==> src/rtl/udp_dram_pkg.sv <==
// Shared types for the UDP-receive-to-DRAM writer:
// bridge word layouts, strobe constant and FSM encoding.
package udp_dram_pkg;

  localparam int DATA_W = 36;
  localparam int CTRL_W = 40;

  localparam int D_DATA_LSB = 0;
  localparam int D_STRB_LSB = 32;
  localparam int C_ADDR_LSB = 0;
  localparam int C_LEN_LSB  = 32;

  localparam logic [3:0] STRB_FULL = 4'hF;

  typedef enum logic [2:0] {
    ST_IDLE,
    ST_ACK,
    ST_HDR,
    ST_DATA,
    ST_FLUSH
  } state_t;

  function automatic logic [DATA_W-1:0] pack_data(
    input logic [31:0] d
  );
    logic [DATA_W-1:0] w;
    w = '0;
    w[D_DATA_LSB +: 32] = d;
    w[D_STRB_LSB +: 4]  = STRB_FULL;
    return w;
  endfunction

  function automatic logic [CTRL_W-1:0] pack_ctrl(
    input logic [7:0]  len,
    input logic [31:0] addr
  );
    logic [CTRL_W-1:0] w;
    w = '0;
    w[C_ADDR_LSB +: 32] = addr;
    w[C_LEN_LSB +: 8]   = len;
    return w;
  endfunction

endpackage

==> src/rtl/rr_arbiter.sv <==
// Round-robin arbiter: search starts after last grant.
// req in, en commits the grant; grant_oh/grant_idx/grant_vld out.
module rr_arbiter #(
  parameter  int NUM_CH = 2,
  localparam int CH_W   = (NUM_CH > 1) ? $clog2(NUM_CH) : 1
) (
  input  logic              clk,
  input  logic              reset,
  input  logic [NUM_CH-1:0] req,
  input  logic              en,
  output logic [NUM_CH-1:0] grant_oh,
  output logic [CH_W-1:0]   grant_idx,
  output logic              grant_vld
);

  logic [CH_W-1:0] last;
  logic [CH_W-1:0] idx;
  int              idx_i;

  always_comb begin
    grant_oh  = '0;
    grant_idx = '0;
    grant_vld = 1'b0;
    idx_i     = 0;
    idx       = '0;
    for (int i = 1; i <= NUM_CH; i++) begin
      idx_i = (int'(last) + i) % NUM_CH;
      idx   = idx_i[CH_W-1:0];
      if (!grant_vld && req[idx]) begin
        grant_vld     = 1'b1;
        grant_idx     = idx;
        grant_oh[idx] = 1'b1;
      end
    end
  end

  // Pointer starts at the top channel so channel 0 wins first.
  always_ff @(posedge clk or posedge reset) begin
    if (reset)
      last <= CH_W'(NUM_CH - 1);
    else if (en && grant_vld)
      last <= grant_idx;
  end

endmodule

==> src/rtl/udp_rx_dram_writer.sv <==
// Multi-channel UDP receive to AXI write-FIFO engine; splits packets
// into bursts (MAX_BURST, 4 KB, window wrap). Ports: rx_req/ack/enable/
// data per channel, wr_afull, data_in/we, ctrl_in/we, busy, active_ch,
// stat_pkt. Macro UDP_RX_DRAM_WRITER_STATS_EN builds packet counters.
module udp_rx_dram_writer
  import udp_dram_pkg::*;
#(
  parameter  int          NUM_CH    = 2,
  parameter  int          MAX_BURST = 64,
  parameter  logic [31:0] BASE_ADDR = 32'h0000_0000,
  parameter  int          WIN_LOG2  = 24,
  localparam int          CH_W      = (NUM_CH > 1) ? $clog2(NUM_CH) : 1
) (
  input  logic                 clk,
  input  logic                 reset,
  input  logic [NUM_CH-1:0]    rx_req,
  output logic [NUM_CH-1:0]    rx_ack,
  input  logic [NUM_CH-1:0]    rx_enable,
  input  logic [32*NUM_CH-1:0] rx_data,
  input  logic                 wr_afull,
  output logic [DATA_W-1:0]    data_in,
  output logic                 data_we,
  output logic [CTRL_W-1:0]    ctrl_in,
  output logic                 ctrl_we,
  output logic                 busy,
  output logic [CH_W-1:0]      active_ch,
  output logic [16*NUM_CH-1:0] stat_pkt
);

  localparam logic [31:0] WIN_MASK =
    (32'd1 << WIN_LOG2) - 32'd1;

  state_t            state;
  logic [NUM_CH-1:0] g_oh;
  logic [CH_W-1:0]   g_idx;
  logic              g_vld;
  logic              arb_go;

  logic [31:0]       win_base;
  logic [31:0]       woff;
  logic [31:0]       bstart;
  logic [8:0]        beats;
  logic              close_q;
  logic [CTRL_W-1:0] close_word;

  logic              cur_en;
  logic [31:0]       cur_data;
  logic [31:0]       hdr_base;
  logic [31:0]       hdr_woff;
  logic [31:0]       nxt_woff;
  logic [31:0]       nxt_addr;
  logic [8:0]        beats_inc;
  logic [8:0]        beats_dec;
  logic              close_now;

  assign arb_go = (state == ST_IDLE) && !wr_afull;

  rr_arbiter #(.NUM_CH(NUM_CH)) u_arb (
    .clk       (clk),
    .reset     (reset),
    .req       (rx_req),
    .en        (arb_go),
    .grant_oh  (g_oh),
    .grant_idx (g_idx),
    .grant_vld (g_vld)
  );

  assign cur_en    = rx_enable[active_ch];
  assign cur_data  = rx_data[32*int'(active_ch) +: 32];
  assign hdr_base  = BASE_ADDR
                   + (32'(active_ch) << WIN_LOG2);
  assign hdr_woff  = {cur_data[29:0], 2'b00} & WIN_MASK;
  assign nxt_woff  = (woff + 32'd4) & WIN_MASK;
  assign nxt_addr  = win_base + nxt_woff;
  assign beats_inc = beats + 9'd1;
  assign beats_dec = beats - 9'd1;

  // Close on full burst, 4 KB boundary ahead, or window wrap.
  assign close_now = (beats_inc == 9'(MAX_BURST))
                  || (nxt_addr[11:0] == 12'h000)
                  || (nxt_woff == 32'h0);

  always_ff @(posedge clk or posedge reset) begin
    if (reset) begin
      state      <= ST_IDLE;
      rx_ack     <= '0;
      data_in    <= '0;
      data_we    <= 1'b0;
      ctrl_in    <= '0;
      ctrl_we    <= 1'b0;
      busy       <= 1'b0;
      active_ch  <= '0;
      win_base   <= '0;
      woff       <= '0;
      bstart     <= '0;
      beats      <= '0;
      close_q    <= 1'b0;
      close_word <= '0;
    end else begin
      rx_ack  <= '0;
      data_we <= 1'b0;
      close_q <= 1'b0;
      // A closed burst's ctrl word trails its last data beat.
      ctrl_we <= close_q;
      if (close_q)
        ctrl_in <= close_word;
      unique case (state)
        ST_IDLE: begin
          if (arb_go && g_vld) begin
            active_ch <= g_idx;
            rx_ack    <= g_oh;
            busy      <= 1'b1;
            state     <= ST_ACK;
          end
        end
        ST_ACK: begin
          state <= ST_HDR;
        end
        ST_HDR: begin
          if (cur_en) begin
            win_base <= hdr_base;
            woff     <= hdr_woff;
            bstart   <= hdr_base + hdr_woff;
            beats    <= '0;
            state    <= ST_DATA;
          end
        end
        ST_DATA: begin
          if (cur_en) begin
            data_in <= pack_data(cur_data);
            data_we <= 1'b1;
            woff    <= nxt_woff;
            if (close_now) begin
              close_q    <= 1'b1;
              close_word <= pack_ctrl(beats[7:0], bstart);
              beats      <= '0;
              bstart     <= nxt_addr;
            end else begin
              beats <= beats_inc;
            end
          end else begin
            if (beats != 9'd0) begin
              ctrl_we <= 1'b1;
              ctrl_in <= pack_ctrl(beats_dec[7:0], bstart);
            end
            state <= ST_FLUSH;
          end
        end
        ST_FLUSH: begin
          busy  <= 1'b0;
          state <= ST_IDLE;
        end
        default: state <= ST_IDLE;
      endcase
    end
  end

`ifdef UDP_RX_DRAM_WRITER_STATS_EN
  always_ff @(posedge clk or posedge reset) begin
    if (reset)
      stat_pkt <= '0;
    else if (state == ST_FLUSH)
      stat_pkt[16*int'(active_ch) +: 16] <=
        stat_pkt[16*int'(active_ch) +: 16] + 16'd1;
  end
`else
  assign stat_pkt = '0;
`endif

endmodule
==> config.mk <==
export PLATFORM = asap7
export DESIGN_NAME = udp_rx_dram_writer
export DESIGN_NICKNAME = d
export VERILOG_FILES = /design/src/rtl/udp_dram_pkg.sv /design/src/rtl/rr_arbiter.sv /design/src/rtl/udp_rx_dram_writer.sv
export SDC_FILE = /design/constraint.sdc
export NUM_CORES = 1
export LEC_CHECK = 0
export BUFFER_PORTS_ARGS = -buffer_cell BUFx3_ASAP7_75t_R
export CAP_MARGIN = 40
export CELL_PAD_IN_SITES_DETAIL_PLACEMENT = 0
export CELL_PAD_IN_SITES_GLOBAL_PLACEMENT = 1
export CORE_MARGIN = 0.5
export CORE_UTILIZATION = 30
export CORNER = TC
export DETAILED_ROUTE_END_ITERATION = 8
export PLACE_DENSITY = 0.63
export SYNTH_ARGS = -nofsm -noshare
export SYNTH_HDL_FRONTEND = slang
export SYNTH_SLANG_ARGS = --single-unit
export TNS_END_PERCENT = 50
==> constraint.sdc <==
# times in ps, capacitances in fF
create_clock -name clk -period 770 [get_ports clk]
set_clock_uncertainty 15 [all_clocks]
set_input_delay 77 -clock clk [delete_from_list [all_inputs] [get_ports clk]]
set_output_delay 77 -clock clk [all_outputs]
set_load 0.5 [all_outputs]
# Word level (Yosys, flattened, before mapping)
# Index checks and enable logic that the tools add are counted.
classes:
  add_sub_neg: 7
  order_cmp: 5
  n_eq_ne: 10
  shifts: 1
  n_mux: 47
  n_bitwise: 1
  n_reduce_logical: 23
op_table:
  columns: ["operator", "count"]
  rows:
  - ["two-way mux 40 bit", 4]
  - ["two-way mux 32 bit", 3]
  - ["case mux 32 bit (2 select lines)", 1]
  - ["indexed part select 64 x 7 -> 32 bit", 1]
  - ["adder 25 x 24 -> 26 bit", 2]
  - ["two-way mux 24 bit", 2]
  - ["case mux 24 bit (2 select lines)", 1]
  - ["zero test 32 bit", 1]
  - ["two-way mux 9 bit", 3]
  - ["adder 24 x 3 -> 24 bit, second input constant", 1]
  - ["two-way mux 1 bit", 21]
  - ["case mux 9 bit (2 select lines)", 1]
  - ["zero test 12 bit", 1]
  - ["case mux 3 bit (4 select lines)", 1]
  - ["adder 9 x 1 -> 9 bit, second input constant", 1]
  - ["equality test 9 x 7 -> 1 bit, second input constant", 1]
  - ["two-way mux 3 bit", 3]
  - ["AND reduction 3 bit", 3]
  - ["nonzero test 9 bit", 1]
  - ["two-way mux 2 bit", 4]
  - ["inequality test 2 bit, second input constant", 4]
  - ["AND reduction 2 bit", 4]
  - ["subtractor 8 x 1 -> 8 bit, second input constant", 1]
  - ["equality test 3 x 2 -> 1 bit, second input constant", 2]
  - ["other kinds (15)", 27]
word_totals:
  reg_bits: 190
  out_inout_bits: 114

# Longest topological paths before layout
# Gate-level depths: netlist of run 1.
logic_depth:
  ltp_word: 10
  depth_mapped: 10

# Hierarchy
# A second synthesis of run 1 with hierarchy kept.
unflattened:
  hier_cells: 965
  area_unflattened_um2: 135.244
by_module_without_submodules:
  columns: ["mod", "instances", "cells_per_inst", "area_each_um2"]
  rows:
  - ["udp_rx_dram_writer", 1, 954, 134.063]
  - ["rr_arbiter", 1, 11, 1.181]

# Least setup slack after synthesis of run 1
# Ideal clock, no wire load.
synth_timing:
  kind: "register to register"
  start: "reg woff[3]"
  end: "reg bstart[10]"
  setup_time_ps: 23.4
  t_arrival_ps: 339.3
  setup_slack_ps: 392.2
  path_stages_with_launch: 10
  n_path_buf: 3
  synth_period_minus_slack_ps: 377.8
  path_cell_list: "DFFASRHQNx1 OR5x1 OR4x1 BUFx6f OA211x2 BUFx6f OR2x6 BUFx12f AND2x4 AOI21x1"
synth_between:
  elab_chain_len: 7
synth_lines:
  columns: ["item", "line", "source"]
  rows:
  - ["start, declared", "udp_rx_dram_writer.sv:40", "logic [31:0] woff;"]
  - ["start signal, assigned", "udp_rx_dram_writer.sv:122", "woff <= hdr_woff;"]
  - ["start signal, assigned", "udp_rx_dram_writer.sv:132", "woff <= nxt_woff;"]
  - ["adder 24 x 3 -> 24 bit (*)", "udp_rx_dram_writer.sv:73", "assign nxt_woff = (woff + 32'd4) & WIN_MASK;"]
  - ["adder 25 x 24 -> 26 bit", "udp_rx_dram_writer.sv:74", "assign nxt_addr = win_base + nxt_woff;"]
  - ["zero test 12 bit", "udp_rx_dram_writer.sv:80", "|| (nxt_addr[11:0] == 12'h000)"]
  - ["logical OR 1 bit", "udp_rx_dram_writer.sv:80", null]
  - ["logical OR 1 bit", "udp_rx_dram_writer.sv:81", "|| (nxt_woff == 32'h0);"]
  - ["inequality test 2 bit (no line)", null, null]
  - ["AND reduction 4 bit (no line)", null, null]
  - ["end signal, assigned", "udp_rx_dram_writer.sv:123", "bstart <= hdr_base + hdr_woff;"]
  - ["end signal, assigned", "udp_rx_dram_writer.sv:137", "bstart <= nxt_addr;"]
  - ["end, declared", "udp_rx_dram_writer.sv:41", "logic [31:0] bstart;"]
# Mark *: on every way between the ends. The rest lies on a longest branch, timed or not. The select of a mux whose other input is x is not followed.
# A chain may end at the register's enable or synchronous reset.

# Final worst setup path of run 1
layout_timing:
  start: "reg beats[0]"
  end: "reg close_word[16]"
layout_between:
  elab_chain_len: 5
layout_lines:
  columns: ["item", "line", "source"]
  rows:
  - ["start, declared", "udp_rx_dram_writer.sv:42", "logic [8:0] beats;"]
  - ["start signal, assigned", "udp_rx_dram_writer.sv:139", "beats <= beats_inc;"]
  - ["adder 9 x 1 -> 9 bit", "udp_rx_dram_writer.sv:75", "assign beats_inc = beats + 9'd1;"]
  - ["equality test 9 x 7 -> 1 bit", "udp_rx_dram_writer.sv:79", "assign close_now = (beats_inc == 9'(MAX_BURST))"]
  - ["logical OR 1 bit", "udp_rx_dram_writer.sv:80", null]
  - ["logical OR 1 bit", "udp_rx_dram_writer.sv:81", null]
  - ["AND reduction 3 bit (no line)", null, null]
  - ["end signal, assigned", "udp_rx_dram_writer.sv:135", "close_word <= pack_ctrl(beats[7:0], bstart);"]
  - ["end, declared", "udp_rx_dram_writer.sv:44", "logic [CTRL_W-1:0] close_word;"]
# Every way passes these cells.

==> results of run 1 <==
[cell families after synthesis]
kind of cell	after synthesis
compound gates	291
xor+xnor	20
buf+inv	239
flops	170
other cells	2
simple gates	220
[layout by cell type, fill, tap and decap left out, types with 3 or more instances in the layout]
cell type and instances:
TIEHIx1 170, AO21x1 101, XNOR2x2 14, NAND2x1 75
INVx6 4, BUFx10 18, INVx4 4, XOR2x2 6
OR3x1 13, OR2x2 6, AND2x2 45, INVx1 139
TIELOx1 32, OR4x1 11, BUFx8 3, BUFx6f 3
OA211x2 46, AO22x1 4, DFFASRHQNx1 170, NOR2x1 8
AND3x1 49, AO32x1 3, BUFx3 159, OAI21x1 15
AOI21x1 62, AND2x4 3, AOI22x1 9, OA21x2 50
BUFx2 4, OR5x1 3
[routing by layer]
layer	vias up	wire, um	GRT usage (%)
M1	3429	-	-
M2	5104	1300	19.3
M3	514	1210	12.1
M4	84	270	2.91
M5	0	56	1.63
M6	0	0	0
M7	-	0	0
[registers in the layout, indices dropped and copies added (netlist names)]
register and count:
bstart 23, woff 22, rx_ack 2, beats 9, u_arb.last 1, win_base 1
state 3, close_word 31, data_we 1, ctrl_we 1, close_q 1, busy 1
data_in 33, active_ch 1, ctrl_in 40
[per-stage QoR]
step	utilization, %	cell area (um^2)	hold slack, ps	cells	total power [uW]
detailed placement	34.9	152	43.0	1360	998
global route	36.4	159	1.17	1398	1260
global placement	34.9	152	42.9	1358	996
CTS	36.2	158	0.136	1394	1220
floorplan	-	141	41.0	1142	873
finish	36.4	159	7.41	1398	1210
[final timing paths]
check	end	cells past startpoint	from	slack [ps]
worst max-delay path	close_word[16]	6	beats[0]	237
worst min-delay path	data_in[32]	3	reset	7
worst max register to register	close_word[16]	6	beats[0]	237
worst min register to register	data_in[24]	1	data_in[24]	43
max in group asynchronous	beats[2]	4	reset	559
min in group clk	data_in[26]	4	rx_data[26]	11
[cell type report]
type	instances	area (um^2)	share of cell area, %
sequential	170	64.4	40.6
multi-input combinational	531	53.9	34.0
timing repair buffer	169	15.5	9.76
tie	202	8.84	5.57
inverter	141	6.23	3.92
tap	154	4.49	2.83
clock buffer	21	4.10	2.58
clock inverter	10	1.22	0.772
[critical path: stages (launching register included)]
cell and delay [ps]:
DFFASRHQNx1 96, OR4x1 64, OR3x1 46, OAI21x1 98, NAND2x2 119, NAND2x1 36
OA21x2 27
[report_power, final]
part	total, uW	switching (uW)	internal (uW)
combinational	536	251	285
sequential	453	73.1	380
clock	224	107	117
[repair_timing]
action                    in CTS  in global routing
hold buffers                   3                  1
hold endpoints to repair       2                 13
setup buffers                  0                  0
gates resized for setup        0                  0
==> summary.txt, run 1 <==
Run status
  • Status: complete, no violations

Floorplan
  • Rows: 77
  • Die area: between 400 and 500 um^2
  • Die W: roughly 22 um
  • Die Y: roughly 22 um
  • Ports: between 150 and 200
  • Initial Util: around 30%
  • Core Area: around 440 um^2

Clocking
  • Max Buffers Root-to-Sink: 2
  • CTS tree: built
  • Clk slew on worst S/H paths: between 15 and 20 ps
  • Clock latency on the worst-skew pair: around 90 ps
  • CTS Sinks: 170
  • CTS root buffer: BUFx4
  • CTS buffer count: 17
  • H-Tree Level Count: 4

GRT
  • Global-route usage over all layers: roughly 7%
  • Vias in the first global route: between 8000 and 9000
  • First-pass GRT wire length: approximately 4.4 mm
  • Total grt overflow: 0
  • Pin count of the biggest net entering global routing: 109

Cells and area
  • Fin nets: 1303
  • Ant. Diodes: 0
  • Ratio of cells with drive above 1 in the final layout: 30.2%
  • Layout area overhead: 20.0%
  • Filler cell count: about 2200

STA
  • Crit path time final: around 530 ps
  • Final Max Tran Viols: 0
  • Hold Fails Final Rpt: 0
  • Unrepaired setup endpoints after global routing: false
  • Worst-margin pin slew: approximately 250 ps
  • Final period util: between 60% and 70%
  • Final setup violation count: 0
  • TNS Setup: 0 ps
  • Slew headroom: between 20% and 30%
  • Final Worst Setup Slack: ~240 ps
  • Fmax: between 1500 and 2000 MHz

Yosys
  • Cell Area, Synth: 132 um^2
  • Count of different cell masters after synthesis: 34
  • XOR/XNOR share of the synthesized area: 2.43%
  • Yosys top cell area share: around 49%
  • Avg Cell Area, Syn: about 0.14 um^2
  • Adder-cell share of the synthesized area: 0%
  • Ranking of synthesized cells by area: DFFASRHQNx1 (49%), AO21x1 (6.7%), AOI21x1 (5.5%), BUFx2 (5.0%), NAND2x1 (5.0%)
  • Asr flop ratio synth: 100%
  • Post-synth top cells: DFFASRHQNx1 (170), INVx1 (141), AO21x1 (101), BUFx2 (91), NAND2x1 (75)
  • Top-count cell post-synth: DFFASRHQNx1
  • Main synth FF type: DFFASRHQNx1
  • Synth area leader: DFFASRHQNx1
  • Post-synthesis simple-gate area fraction: 15.2%
  • Mapped Cells: approximately 940
  • Seq/Total Area, Yosys: 48.7%
  • Flops & latches, synth: 170
  • Largest family of logic cells by synthesized area: compound AO/OA/AOI/OAI gates
  • Ys Warns: 1
  • Compound-Gate Fraction of Synth Area: between 20% and 30%

Worst setup path
  • CP endpoint kind: flop
  • WS Path Type: flop to flop
  • CP startpoint kind: flop
  • Maximum net fanout on the critical path: 37
  • Worst path required time: a little over 800 ps
  • Critical path arrival: between 500 and 600 ps

Power
  • Pleak: ~0.12 uW
  • VDD IR max: approximately 0.0019 V
  • Pwr dens: around 7600 nW/um^2

Route
  • Initial DRC count: between 150 and 200
  • ANT nets after route: 0
  • First-pass iteration count of the detailed router: 3
  • Drt drc: 0
  • Final wirelength: roughly 2.8 mm
  • Total number of vias: ~9100
  • Vias/cell: around 6.5
  • WL/cell: 2.03 um

Min path
  • Worst hold path class: input port to asynchronous set/reset pin

Placed design
  • DP HPWL: between 1.5 and 2 mm
  • Post-place setup slack: ~230 ps
  • Buffers on Ports: 152
  • Gpl congestion: approximately 0.54

Flow run
  • Max cap viols: 0
(Power assumes the default switching activity.)
==> run 2, diff against run 1 <==
- ABC_AREA: default -> 1
- PLACE_DENSITY: 0.63 -> 0.65
- clock period: 770 -> 460 ps (I/O delays scaled with it)
==> run 2 against run 1 <==
Effect of this change:
- utilization increased by 0.93 points
- fmax increased by 24%
- combinational power up 100%
- clock power up 110%
- non-clock buffer count grew 62
- critical path depth rose by 2
- via count is 3.9% higher
- worst setup slack got worse by 210 ps
- design area increased by 11%
- clock-buffer cell count grew 2
- sequential share of layout area fell by 3.9 points
==> summary.txt, run 2 <==
Floorplan
  • Die area: 521 um^2 (+7.7%)
  • Core Area: 470 um^2 (+7.9%)
  • Initial Util: 30.4% (+0.041 points)
  • Ports: 185 (unchanged)
  • Die W: 22.8 um (+3.8%)
  • Die Y: 22.8 um (+3.8%)
  • Rows: 80 (+3.9%)

GRT
  • Total grt overflow: 0 (unchanged)
  • GR Util M4: 2.49% (-0.42 points)
  • First-pass GRT wire length: 4.75 mm (+7.7%)
  • M2 Usage GRT: 18.0% (-1.2 points)
  • Vias in the first global route: 9043 (+11%)
  • Pin count of the biggest net entering global routing: 63 (-42%)
  • Top Usage Layer GRT: M2
  • Grt M3 use: 12.6% (+0.52 points)
  • Global-route usage over all layers: 7.10% (-0.096 points)

Yosys
  • Synth area leader: DFFASRHQNx1
  • Main synth FF type: DFFASRHQNx1
  • Avg Cell Area, Syn: 0.135 um^2 (-3.7%)
  • Mapped Cells: 1057 (+12%)
  • Asr flop ratio synth: 100% (unchanged)
  • Cell Area, Synth: 143 um^2 (+8.1%)
  • Flops & latches, synth: 170 (unchanged)
  • Top-count cell post-synth: DFFASRHQNx1
  • Ys Warns: 1 (unchanged)
  • Yosys top cell area share: 45.1% (-3.6 points)
  • Count of different cell masters after synthesis: 33 (-2.9%)
  • Ranking of synthesized cells by area: DFFASRHQNx1 (45%), NAND2x1 (8.0%), NOR2x1 (7.2%), AOI21x1 (6.4%), AO21x1 (5.1%)
  • Seq/Total Area, Yosys: 45.1% (-3.6 points)
  • Post-synth top cells: DFFASRHQNx1 (170), INVx1 (146), NAND2x1 (131), NOR2x1 (118), AO21x1 (84)

Worst setup path
  • Maximum net fanout on the critical path: 19 (-49%)
  • CP endpoint kind: flop
  • Critical path arrival: 471 ps (-113 ps)
  • Buf/Inv on CP: 2 (+2)
  • Worst-path cell chain: NAND2x2, OAI21x1, INVx2, AO21x2, INVx2, NAND2x2, NAND2x1, NAND2x2
  • CP startpoint kind: flop
  • Largest stage delay, worst path: 85 ps (-34 ps)
  • WS Path Type: flop to flop
  • Cell mode on critical path: NAND2x2
  • Top cell family by delay on the critical path: simple AND/OR/NAND/NOR gates
  • Worst path required time: 502 ps (-319 ps)
  • Slowest-stage cell, CP: DFFASRHQNx1

Cells and area
  • Filler cell count: 2376 (+8.5%)
  • Fin nets: 1491 (+14%)
  • Layout area overhead: 22.9%
  • Max reg flops: 40 (unchanged)
  • Reg with most FFs: ctrl_in
  • Reg area: 64.4 um^2 (unchanged)
  • Most frequent cells in the layout: DFFASRHQNx1 (170), TIEHIx1 (170), BUFx3 (164), INVx1 (145), NAND2x1 (131)
  • Footprint of the multi-input gates: 64.4 um^2 (+19%)
  • Ratio of cells with drive above 1 in the final layout: 31.0% (+0.78 points)
  • Ant. Diodes: 0 (unchanged)
  • Biggest regs: ctrl_in: 40 flops, data_in: 33 flops, close_word: 31 flops

STA
  • WHS: 5.03 ps (-2.38 ps)
  • Unrepaired setup endpoints after global routing: false
  • Hold Fails Final Rpt: 0 (unchanged)
  • Crit path time final: 429 ps (-104 ps)
  • Worst-margin pin slew: 223 ps (-31.4 ps)
  • Final setup violation count: 0 (unchanged)
  • Final Max Tran Viols: 0 (unchanged)
  • Slew headroom: 30.4% (+9.8 points)
  • TNS Setup: 0 ps (unchanged)
  • Fmax: 2330 MHz (+24%)
  • Final period util: 93.3% (+24 points)

Route
  • Vias/cell: 5.96 (-8.8%)
  • Final wirelength: 2.97 mm (+4.4%)
  • Total number of vias: 9488 (+3.9%)
  • First-pass iteration count of the detailed router: 3 (unchanged)
  • Drt drc: 0 (unchanged)
  • Initial DRC count: 194 (+15%)
  • ANT nets after route: 0 (unchanged)
  • WL/cell: 1.86 um (-8.4%)

Power
  • Pleak: 0.131 uW (+13%)
  • Pwr dens: 12900 nW/um^2 (+69%)
  • VDD IR max: 0.00389 V (+110%)

Clocking
  • CTS buffer count: 17 (unchanged)
  • CTS Sinks: 170 (unchanged)
  • CTS resizes: 0 (unchanged)
  • H-Tree Level Count: 4 (unchanged)
  • CTS root buffer: BUFx8
  • Max Buffers Root-to-Sink: 2 (unchanged)
  • CTS tree: built
  • CTS Hold Bufs: 61 (+58)
  • Clk slew on worst S/H paths: 14 ps (-4 ps)
  • Clock latency on the worst-skew pair: 81 ps (-9 ps)
  • Post-CTS Setup Bufs: 0 (unchanged)

Run status
  • Status: complete, no violations

Placed design
  • Gpl congestion: 0.556 (+3.0%)
  • DP HPWL: 2.18 mm (+9.8%)
  • Buffers on Ports: 152 (unchanged)

Min path
  • Worst hold path class: input port to flop

Flow run
  • Max cap viols: 0 (unchanged)
## run 2: cell count changes in the layout (fill, tap and decap cells not counted), sizes merged, moves of 14 or more
cell and change:
AO21 -16, BUF +64, NAND2 +64, AND3 -38, OR2 +19, OA211 -44, AND2 +15, NOR2 +121
OAI21 +14, AOI21 +16
## run 2: routing by layer
| metal | part of all wire, % | routed length, um | up-vias |
|---|---|---|---|
| M7 | 0 | 0 | - |
| M6 | 0 | 0 | 0 |
| M5 | 2.5 | 75 | 0 |
| M4 | 7.4 | 219 | 93 |
| M3 | 44 | 1310 | 387 |
| M2 | 46 | 1360 | 5260 |
| M1 | - | - | 3748 |
## run 2: report_power, final
group / internal, uW / total (uW) / switching, uW / leakage, uW
registers: 606 / 715 / 109 / 0.0297
logic: 489 / 1070 / 585 / 0.0913
clock network: 284 / 476 / 192 / 0.0103
## run 2: worst paths after layout
check / from / to / slack (ps) / cells past startpoint
min in group asynchronous: reset / data_we / 17 / 5
setup reg to reg: active_ch / bstart[2] / 31 / 8
setup / recovery: active_ch / bstart[2] / 31 / 8
hold reg to reg: bstart[24] / close_word[24] / 47 / 1
hold / removal: rx_data[38] / data_in[6] / 5 / 5
max in group asynchronous: reset / ctrl_in[14] / 269 / 6
## run 2: final cells by class
cell class	count	area share [%]
multi-input cells	647	36.6
tie cells	202	5.03
flip-flops and latches	170	36.7
inverters	151	3.84
clock inverters	8	0.432
well taps	160	2.66
repair buffers	231	11.2
clock buffers	23	3.46
## run 2: worst reg2reg max path, stage by stage (launching register included)
cell,delay (ps)
DFFASRHQNx1,85
NAND2x2,28
OAI21x1,27
INVx2,20
AO21x2,43
INVx2,59
NAND2x2,79
NAND2x1,32
NAND2x2,18
## run 2: kinds of logic after synthesis
| family | Yosys count | synth area share [%] |
|---|---|---|
| AOI/OAI and AO/OA | 245 | 17.9 |
| buffers and inverters | 238 | 9.81 |
| xor gates and xnor gates | 14 | 1.57 |
| and+or+nand+nor | 388 | 25.5 |
| other | 2 | 0.0612 |
| DFF | 170 | 45.1 |
## run 2: per-stage QoR
stage                     cell area [um^2]  power, uW  setup slack [ps]  util [%]  cells
after detailed placement               164       1790              33.0      35.0   1500
after global placement                 164       1790              37.2      35.0   1500
after CTS                              176       2290              25.9      37.4   1592
after global routing                   176       2370              10.7      37.4   1592
after floorplan                        152       1580              74.8         -   1257
final                                  176       2270              30.7      37.4   1592
==> run 3, diff against run 2 <==
- ABC_AREA: 1 -> default
- GPL_TIMING_DRIVEN: default -> 0
==> run 3 against run 2 <==
Effect of this change:
- global-route usage increased by 0.88 points
- sequential power rose by 4.2%
- non-clock buffer count up 103
- power is 6.1% lower
- worst hold slack better by 0.70 ps
- critical path depth grew 2
- combinational power decreased by 7%
- largest power group unchanged
==> summary.txt, run 3 (synthesis gave the netlist of run 1 again) <==
Run status
  • Status: complete, no violations

Route
  • Final wirelength: 3.12 mm (+5.1%)
  • M3 WL post-DR: 1.43 mm (+9.2%)
  • Routed M2 length: 1.35 mm (-1.1%)
  • M4 wire length: 286 um (+31%)
  • Total number of vias: 9810 (+3.4%)
  • WL/cell: 1.99 um (+6.9%)
  • Vias/cell: 6.27 (+5.2%)
  • First-pass iteration count of the detailed router: 4 (+1)
  • Initial DRC count: 231 (+19%)
  • Drt drc: 0 (unchanged)
  • ANT nets after route: 0 (unchanged)
  • Top layer in use: M5

Clocking
  • Max Buffers Root-to-Sink: 2 (unchanged)
  • CTS tree: built
  • CTS Sinks: 170 (unchanged)
  • Clk slew on worst S/H paths: 19 ps (+5 ps)
  • CTS buffer count: 17 (unchanged)
  • CTS root buffer: BUFx4
  • Clock latency on the worst-skew pair: 90 ps (+9 ps)
  • Post-CTS Setup Bufs: 0 (unchanged)
  • H-Tree Level Count: 4 (unchanged)

Floorplan
  • Core Area: 436 um^2 (-7.3%)
  • Ports: 185 (unchanged)
  • Die Y: 22.0 um (-3.6%)
  • Initial Util: 30.4% (-0.041 points)
  • Die W: 22.0 um (-3.6%)
  • Die area: 484 um^2 (-7.1%)
  • Rows: 77 (-3.8%)

Cells and area
  • Most frequent cells in the layout: BUFx2 (173), DFFASRHQNx1 (170), TIEHIx1 (170), BUFx3 (153), INVx1 (140)
  • Biggest regs: ctrl_in: 40 flops, data_in: 33 flops, close_word: 31 flops
  • Most common cell after layout, fill and taps aside: BUFx2
  • Filler cell count: 2205 (-7.2%)
  • Max reg flops: 40 (unchanged)
  • Ant. Diodes: 0 (unchanged)
  • Fin area: 173 um^2 (-1.6%)
  • Ratio of cells with drive above 1 in the final layout: 38.4% (+7.4 points)
  • Layout area overhead: 30.7%
  • Fin nets: 1468 (-1.5%)
  • Reg with most FFs: ctrl_in

Worst setup path
  • Worst reg2reg setup slack: 27 ps (-4 ps)
  • Crit path from: active_ch
  • Reg-to-Reg Start: active_ch
  • Worst-case reg-to-reg path depth: 10 (+2)
  • Slowest-stage cell, CP: DFFASRHQNx1
  • Cell mode on critical path: BUFx2
  • Largest stage delay, worst path: 85 ps (about the same)
  • WS Path Type: flop to flop
  • Worst path required time: 514 ps (+12 ps)
  • Maximum net fanout on the critical path: 10 (-9)
  • RR Endpoint: data_in[23]
  • CP endpoint kind: flop
  • Critical path arrival: 487 ps (+16 ps)
  • CP startpoint kind: flop
  • Worst-path cell chain: INVx1, AO21x1, BUFx2, NAND2x1, INVx1, BUFx2, OA211x2, BUFx2, AOI21x1, BUFx2
  • End of the critical path: data_in[23]

Placed design
  • Buffers on Ports: 152 (unchanged)
  • DP HPWL: 2.37 mm (+8.7%)
  • Post-place setup slack: 28.0 ps (-5.01 ps)
  • Gpl congestion: 0.542 (-2.5%)
  • Dpl cell area: 160 um^2 (-2.8%)

Power
  • VDD IR max: 0.00327 V (-16%)
  • Pleak: 0.132 uW (+0.65%)
  • Overall power: 2130 uW (-6.1%)
  • Pwr dens: 12300 nW/um^2 (-4.6%)

GRT
  • Total grt overflow: 0 (unchanged)
  • Global-route usage over all layers: 7.98% (+0.88 points)
  • First-pass GRT wire length: 4.84 mm (+1.9%)
  • Pin count of the biggest net entering global routing: 65 (+3.2%)
  • Vias in the first global route: 9022 (-0.23%)

STA
  • Crit path time final: 433 ps (+3.92 ps)
  • Final setup violation count: 0 (unchanged)
  • Worst-margin pin slew: 158 ps (-64.4 ps)
  • Final period util: 94.2% (+0.85 points)
  • Fmax: 2310 MHz (-0.90%)
  • Slew headroom: 50.5% (+20 points)
  • WHS: 5.73 ps (+0.701 ps)
  • Hold Fails Final Rpt: 0 (unchanged)
  • TNS Setup: 0 ps (unchanged)
  • Unrepaired setup endpoints after global routing: false
  • Final Max Tran Viols: 0 (unchanged)
  • Final Worst Setup Slack: 26.8 ps (-3.92 ps)

Min path
  • Worst hold path class: input port to flop

Flow run
  • Max cap viols: 0 (unchanged)
-- run 3: worst min-delay path by stage --
stage	endpoint	slack, ps	depth (start not counted)	from
floorplan	rx_ack[0]	33	1	rx_req[0]
global placement	data_in[30]	43	1	data_in[30]
detailed placement	data_in[29]	43	1	data_in[29]
CTS	data_in[15]	0.2	4	rx_data[15]
global route	data_in[5]	0.06	4	rx_data[5]
finish	data_in[20]	6	4	rx_data[20]
-- run 3: power by group --
group	total, uW	internal, uW	leakage, uW	switching [uW]
logic	995	537	0.0940	458
clock network	386	183	0.00753	203
registers	745	636	0.0307	109
-- run 3: critical path: cells and delay by family (launching register included) --
family                 cells  cell delay [ps]
AO/OA/AOI/OAI              3               84
AND/OR/NAND/NOR            1               31
buffers and inverters      6              194
flip-flops                 1               85
-- run 3: layer usage --
layer	GRT usage (%)	vias up
M5	1.54	0
M7	0	-
M4	3.14	75
M1	-	3760
M2	19.7	5466
M6	0	0
M3	15.0	509
-- run 3: what timing repair did --
action,CTS,global route
hold buffers,79,3
endpoints found under the hold margin,97,3
resized for setup,0,0
-- run 3: cell type report --
type                    count  area [um^2]  area share [%]
plain buffers              98         7.68            4.45
clock inverters            14         3.60            2.08
clock buffers              18         3.54            2.05
inverters                 141         6.23            3.60
multi-input cells         531         53.9            31.2
repair buffers            236         20.1            11.7
flip-flops and latches    170         64.4            37.3
well taps                 154         4.49            2.60
tie cells                 202         8.84            5.11
-- run 3: through the flow --
stage,std cells,util [%]
2_1_floorplan,1142,-
3_3_place_gp,1448,36.5
3_5_place_dp,1450,36.7
4_1_cts,1561,39.6
5_1_grt,1564,39.7
6_report,1564,39.7
